**src/rtl/mem_pkg.sv**
```systemverilog
// Shared types and the byte-to-word address helper for the memory responder.
package mem_pkg;

  typedef enum logic [1:0] {
    ST_IDLE,
    ST_BUSY,
    ST_RESP
  } state_e;

  typedef enum logic {
    GRANT_I,
    GRANT_D
  } grant_e;

  // Byte address to word index; callers keep only the low ADDR_W bits, which gives the aliasing.
  function automatic logic [31:0] word_idx(input logic [31:0] byte_addr);
    return byte_addr >> 1;
  endfunction

endpackage

```
**src/rtl/mem_array.sv**
```systemverilog
// Single-port word array: synchronous write, combinational read, no reset.
module mem_array #(
  parameter int n      = 16,
  parameter int ADDR_W = 8
) (
  input  logic              clk,
  input  logic              we,
  input  logic [ADDR_W-1:0] addr,
  input  logic [n-1:0]      wdata,
  output logic [n-1:0]      rdata
);

  logic [n-1:0] mem [2**ADDR_W];

  always_ff @(posedge clk) begin
    if (we) mem[addr] <= wdata;
  end

  assign rdata = mem[addr];

endmodule

```
**src/rtl/mem_responder.sv**
```systemverilog
// Shared-memory responder: arbitrates data over instruction requests with WAIT wait states.
// Optional MEM_RESPONDER_MISALIGN_EN flags odd data addresses on d_err and suppresses the access.
module mem_responder
  import mem_pkg::*;
#(
  parameter int n      = 16,
  parameter int ADDR_W = 8,
  parameter int WAIT   = 2
) (
  input  logic         clk,
  input  logic         reset,
  input  logic         i_req,
  input  logic [n-1:0] i_addr,
  output logic         i_ready,
  output logic [n-1:0] i_rdata,
  input  logic         d_req,
  input  logic         d_we,
  input  logic [n-1:0] d_addr,
  input  logic [n-1:0] d_wdata,
  output logic         d_ready,
  output logic [n-1:0] d_rdata,
  output logic         d_err
);

  localparam logic [3:0] WAIT_M1 = (WAIT == 0) ? 4'd0 : 4'(WAIT - 1);

  state_e            state_q, state_d;
  logic [3:0]        cnt_q, cnt_d;
  grant_e            grant_q, grant_d;
  logic [ADDR_W-1:0] idx_q, idx_d;
  logic              we_q, we_d;
  logic [n-1:0]      wdata_q, wdata_d;
  logic              err_q, err_d;
  logic              i_ready_q, i_ready_d, d_ready_q, d_ready_d, d_err_q, d_err_d;
  logic [n-1:0]      i_rdata_q, i_rdata_d, d_rdata_q, d_rdata_d;

  logic [31:0]       i_idx_full, d_idx_full;
  logic [ADDR_W-1:0] i_idx, d_idx, live_idx, acc_idx;
  grant_e            live_grant, acc_grant;
  logic              live_we, live_err, acc_we, acc_err, enter_resp, mem_we;
  logic [n-1:0]      acc_wdata, mem_rdata;
  logic              unused_idx_bits;

  assign i_idx_full      = word_idx(32'(i_addr));
  assign d_idx_full      = word_idx(32'(d_addr));
  assign i_idx           = i_idx_full[ADDR_W-1:0];
  assign d_idx           = d_idx_full[ADDR_W-1:0];
  assign unused_idx_bits = ^{i_idx_full[31:ADDR_W], d_idx_full[31:ADDR_W]};

  assign live_grant = d_req ? GRANT_D : GRANT_I;
  assign live_idx   = d_req ? d_idx : i_idx;
  assign live_we    = d_req & d_we;
`ifdef MEM_RESPONDER_MISALIGN_EN
  assign live_err   = d_req & d_addr[0];
`else
  assign live_err   = 1'b0;
`endif

  // With WAIT=0 the RESP-entry edge is the accepting edge, so the access uses the live request.
  assign acc_grant = (state_q == ST_IDLE) ? live_grant : grant_q;
  assign acc_idx   = (state_q == ST_IDLE) ? live_idx   : idx_q;
  assign acc_we    = (state_q == ST_IDLE) ? live_we    : we_q;
  assign acc_wdata = (state_q == ST_IDLE) ? d_wdata    : wdata_q;
  assign acc_err   = (state_q == ST_IDLE) ? live_err   : err_q;

  always_ff @(posedge clk or negedge reset) begin
    if (!reset) begin
      state_q   <= ST_IDLE;
      cnt_q     <= '0;
      grant_q   <= GRANT_I;
      idx_q     <= '0;
      we_q      <= 1'b0;
      wdata_q   <= '0;
      err_q     <= 1'b0;
      i_ready_q <= 1'b0;
      d_ready_q <= 1'b0;
      d_err_q   <= 1'b0;
      i_rdata_q <= '0;
      d_rdata_q <= '0;
    end else begin
      state_q   <= state_d;
      cnt_q     <= cnt_d;
      grant_q   <= grant_d;
      idx_q     <= idx_d;
      we_q      <= we_d;
      wdata_q   <= wdata_d;
      err_q     <= err_d;
      i_ready_q <= i_ready_d;
      d_ready_q <= d_ready_d;
      d_err_q   <= d_err_d;
      i_rdata_q <= i_rdata_d;
      d_rdata_q <= d_rdata_d;
    end
  end

  always_comb begin
    state_d = state_q;
    cnt_d   = cnt_q;
    grant_d = grant_q;
    idx_d   = idx_q;
    we_d    = we_q;
    wdata_d = wdata_q;
    err_d   = err_q;
    unique case (state_q)
      ST_IDLE: begin
        if (d_req || i_req) begin
          grant_d = live_grant;
          idx_d   = live_idx;
          we_d    = live_we;
          wdata_d = d_wdata;
          err_d   = live_err;
          if (WAIT == 0) begin
            state_d = ST_RESP;
          end else begin
            state_d = ST_BUSY;
            cnt_d   = WAIT_M1;
          end
        end
      end
      ST_BUSY: begin
        if (cnt_q == 4'd0) state_d = ST_RESP;
        else               cnt_d   = cnt_q - 4'd1;
      end
      ST_RESP: state_d = ST_IDLE;
      default: state_d = ST_IDLE;
    endcase
  end

  assign enter_resp = (state_d == ST_RESP);

  // Gating the write with reset keeps a request held during reset from touching the array.
  always_comb begin
    mem_we    = enter_resp && acc_we && !acc_err && reset;
    i_ready_d = enter_resp && (acc_grant == GRANT_I);
    d_ready_d = enter_resp && (acc_grant == GRANT_D);
    d_err_d   = d_ready_d && acc_err;
    i_rdata_d = i_ready_d ? mem_rdata : i_rdata_q;
    d_rdata_d = d_rdata_q;
    if (d_ready_d) begin
      if (acc_we)       d_rdata_d = acc_wdata;
      else if (acc_err) d_rdata_d = '0;
      else              d_rdata_d = mem_rdata;
    end
  end

  mem_array #(.n(n), .ADDR_W(ADDR_W)) u_mem_array (
    .clk   (clk),
    .we    (mem_we),
    .addr  (acc_idx),
    .wdata (acc_wdata),
    .rdata (mem_rdata)
  );

  assign i_ready = i_ready_q;
  assign d_ready = d_ready_q;
  assign d_err   = d_err_q;
  assign i_rdata = i_rdata_q;
  assign d_rdata = d_rdata_q;

endmodule

```
**config.mk**
```make
export PLATFORM = ihp-sg13g2
export DESIGN_NAME = mem_responder
export DESIGN_NICKNAME = d
export VERILOG_FILES = /design/src/rtl/mem_pkg.sv /design/src/rtl/mem_array.sv /design/src/rtl/mem_responder.sv
export SDC_FILE = /design/constraint.sdc
export NUM_CORES = 2
export LEC_CHECK = 0
export BUFFER_PORTS_ARGS = -buffer_cell sg13g2_buf_2
export CAP_MARGIN = 0
export CORE_UTILIZATION = 45
export CTS_CLUSTER_DIAMETER = 150
export CTS_CLUSTER_SIZE = 4
export DETAILED_ROUTE_END_ITERATION = 10
export GPL_TIMING_DRIVEN = 0
export PLACE_DENSITY_LB_ADDON = 0.2
export SETUP_SLACK_MARGIN = 0.05
export SLEW_MARGIN = 25
export SYNTH_ARGS = -nofsm -noshare
export SYNTH_HDL_FRONTEND = slang
export SYNTH_SLANG_ARGS = --single-unit
```
**constraint.sdc**
```tcl
create_clock -name clk -period 2.9 [get_ports clk]
set_input_delay 0.145 -clock clk [delete_from_list [all_inputs] [get_ports clk]]
set_output_delay 0.145 -clock clk [all_outputs]
set_load 0.1 [all_outputs]
```
==> impl_metrics.py <==
metrics = {
    "cts": {
        "clock_sinks": 4162,
        "cts_tree": "done",
        "cts_root_buffer": "buf_16",
        "cts_buffers": 1367,
        "clk_latency_ps": 630,
        "cts.clk_slew.worst_paths_ps": 20,
        "clockBufferDepth": 5,
        "htreeDepth": 8,
    },
    "setup_path": {
        "worstReg2RegStart": "state_q[0]$_DFF_PN0_",
        "setup.worst_path.class": "in -> reg",
        "worstPathRequired_ps": 3370,
        "cp.arrival_ps": 5230,
        "worstSetupStartpointType": "primary input",
        "startpoint": "d_req",
        "cp_max_fo": 8,
        "end_kind": "flop",
    },
    "die": {
        "tap_cells": 0,
        "num_rows": 236,
        "start_util": 0.452,
        "fp.dieH_um": 930,
        "fp.dieW_um": 930,
        "die-area_mm2": 0.865,
        "num_io_pins": 88,
        "coreArea_mm2": 0.798,
    },
    "power_and_ir_drop": {
        "p_leak_nw": 24000,
        "irDropWorstVdd_uv": 32600,
        "p_sw_mw": 109,
        "switching_share": 0.358,
        "power_density_mw_per_mm2": 622,
        "cellInternalPower_mw": 195,
        "pwr-share-comb": 0.407,
        "seqPwrFrac": 0.272,
        "total_power_mw": 304,
        "clock_power_share": 0.322,
    },
    "sta": {
        "max_freq_mhz": 210,
        "worst_slew_pin_slew_ps": 1080,
        "drv_slew": 0,
        "finalCriticalPeriod_ps": 4760,
        "finalSetupViolations": 2549,
        "period_share": 1.64,
        "drv_fanout": 28,
        "slew_headroom": 0.571,
        "layout_setup_ws_ps": -1860,
        "skew_ps": 40.1,
        "hold_viol_final": 0,
        "rsz0062_at_grt": "true",
        "setup-tns-final_ps": -656370,
    },
    "logic_synthesis": {
        "synthFlopType": "dfrbpq_1",
        "yosys_warnings": 1,
        "yosysSeqAreaShare": 0.566,
        "synth.distinct_cells": 38,
        "synth_area_mm2": 0.360,
        "syn_inst": 17246,
        "syn_avg_cell_area_um2": 20.9,
        "ys_seq_elements": 4162,
    },
    "grt": {
        "overflow": 0,
        "track_usage": 0.252,
        "grt_pass1_vias": 165991,
        "grt_pass1_wl_um": 2160000,
        "grt.busiest_layer": "Metal2",
        "antenna_found_initial": 94,
        "use_metal2": 0.463,
        "grt_max_degree": 17,
        "grt_use_metal3": 0.399,
        "grtUsagemetal4": 0.110,
    },
    "place": {
        "gp_congestion": 0.657,
        "placed_cells": 23138,
        "preCtsSetupSlack_ps": -5430,
        "io_buffers": 69,
        "dpl_cell_area_mm2": 0.405,
        "dp_hpwl_um": 1400000,
    },
    "cells_and_area": {
        "nNetsFinal": 24962,
        "area_growth_pct": 35.7,
        "final_cells": 25091,
        "fill_cells": 37263,
        "postLayoutCellArea_mm2": 0.489,
        "drive_gt1_frac": 0.169,
        "final_common_cell": "dfrbpq_1",
        "layout_common_cells": "dfrbpq_1, tiehi, nor2_1",
    },
    "detailed_routing": {
        "detail_route.wl_per_cell_um": 70.5,
        "dr_total_vias": 189553,
        "drc": 0,
        "drt_first_pass_iters": 8,
        "via_per_inst": 7.55,
        "postRouteAntennaNets": 0,
        "finalWirelength_um": 1770000,
        "drt_iter0_drc": 29326,
    },
    "run_status": {
        "status": "finished, violations left",
        "violations": "max-fanout violations, negative setup slack",
    },
    "flow_run": {
        "maxCapViolCount": 0,
    },
    "min_path": {
        "worstHoldStart": "d_rdata[8]$_DFFE_PN0P_",
        "worstHoldPathType": "reg -> reg",
    },
}
-- cells by family after synthesis --
logic type	count (synthesis)	synth area share
simple gates	4948	0.103
flops	4162	0.566
other cells	2	0.0000403
mux	1527	0.129
buf+inv	2068	0.0868
compound gates	4539	0.116
-- routing by layer --
layer | routed length [um] | vias to the layer above
Metal2 | 600000 | 91144
Metal1 | - | 75950
Metal3 | 744000 | 18724
Metal4 | 315000 | 3735
Metal5 | 110000 | -
-- metrics by stage --
stage	utilization	hold WS, ps
after floorplan	-	242
final	0.613	279
after global placement	0.490	270
after detailed placement	0.508	275
after global routing	0.612	121
after CTS	0.604	2.48
-- state kept, by name (all words and copies together) (netlist names) --
signal           flops
state_q              2
grant_q              1
idx_q                8
cnt_q                4
d_ready              1
i_rdata             16
u_mem_array.mem   4096
wdata_q             16
d_rdata             16
i_ready              1
we_q                 1
-- final timing paths --
check	to	slack, ps	cells past startpoint
min in group asynchronous	cnt_q[2]$_DFFE_PN0P_	600	3
setup / recovery	i_rdata[1]$_DFFE_PN0P_	-1860	20
hold / removal	d_rdata[8]$_DFFE_PN0P_	280	2
hold reg to reg	d_rdata[8]$_DFFE_PN0P_	280	2
max in group asynchronous	idx_q[1]$_DFFE_PN0P_	1720	4
setup reg to reg	i_rdata[1]$_DFFE_PN0P_	-1710	18
-- power by group through the flow --
| stage | Clock [mW] | Combinational, mW | Sequential [mW] |
|---|---|---|---|
| after floorplan | 0 | 41.6 | 83.3 |
| after global placement | 0 | 91.8 | 83.0 |
| after detailed placement | 0 | 108 | 83.1 |
| after CTS | 96.3 | 115 | 82.6 |
| after global routing | 99.1 | 119 | 82.8 |
| final | 97.9 | 124 | 82.7 |
-- cells in the mapped netlist (4+ instances only) --
cell / number / area, um^2
nand3_1: 88 / 798
inv_1: 44 / 240
and2_1: 42 / 381
buf_2: 341 / 3090
mux2_1: 588 / 10700
o21ai_1: 1453 / 13200
nor4_1: 20 / 218
or2_1: 25 / 227
a22oi_1: 281 / 3050
nor2b_1: 14 / 127
buf_8: 619 / 14600
buf_1: 530 / 3850
and3_1: 12 / 152
nand2b_1: 38 / 345
nor3_2: 4 / 65.3
nor2_1: 2943 / 21400
or4_1: 14 / 203
nand2_1: 1621 / 11800
nor3_1: 63 / 572
dfrbpq_1: 4162 / 204000
nand4_1: 38 / 414
a221oi_1: 16 / 232
or3_1: 4 / 50.8
buf_4: 477 / 6920
buf_16: 57 / 2590
a21oi_1: 2776 / 25200
mux4_1: 936 / 35700
nor4_2: 12 / 261
a21o_1: 12 / 152
-- area by class of cell --
| class | instances | area [um^2] | share of cell area |
|---|---|---|---|
| antenna | 126 | 686 | 0.00140 |
| clock buffer | 1421 | 64500 | 0.132 |
| tie | 4097 | 29700 | 0.0608 |
| multi-input combinational | 11014 | 126000 | 0.257 |
| inverter | 44 | 245 | 0.000501 |
| sequential | 4162 | 204000 | 0.417 |
| buffer | 2020 | 34900 | 0.0714 |
| clock inverter | 4 | 25.4 | 0.0000519 |
| timing repair buffer | 2203 | 29400 | 0.0601 |
-- critical path, cell delays in order --
cell and delay (ps):
buf_8 60, buf_16 70, buf_1 480, mux2_2 370
mux2_2 180, buf_16 80, buf_1 110, buf_16 90
buf_8 170, buf_8 160, buf_4 270, buf_8 210
buf_4 260, mux4_1 360, mux2_1 150, a22oi_1 720
nand3_1 780, nor4_2 190, and2_2 220, a21oi_2 80
-- timing repair --
action                                   CTS  global route
endpoints found under the setup margin  4130          4102
setup buffers                            209           148
hold endpoints to repair                  50             5
gates resized for setup                 1441           751
pin swaps                                101            84
hold buffers                              53             2
Power figures use the tool's default switching activity.
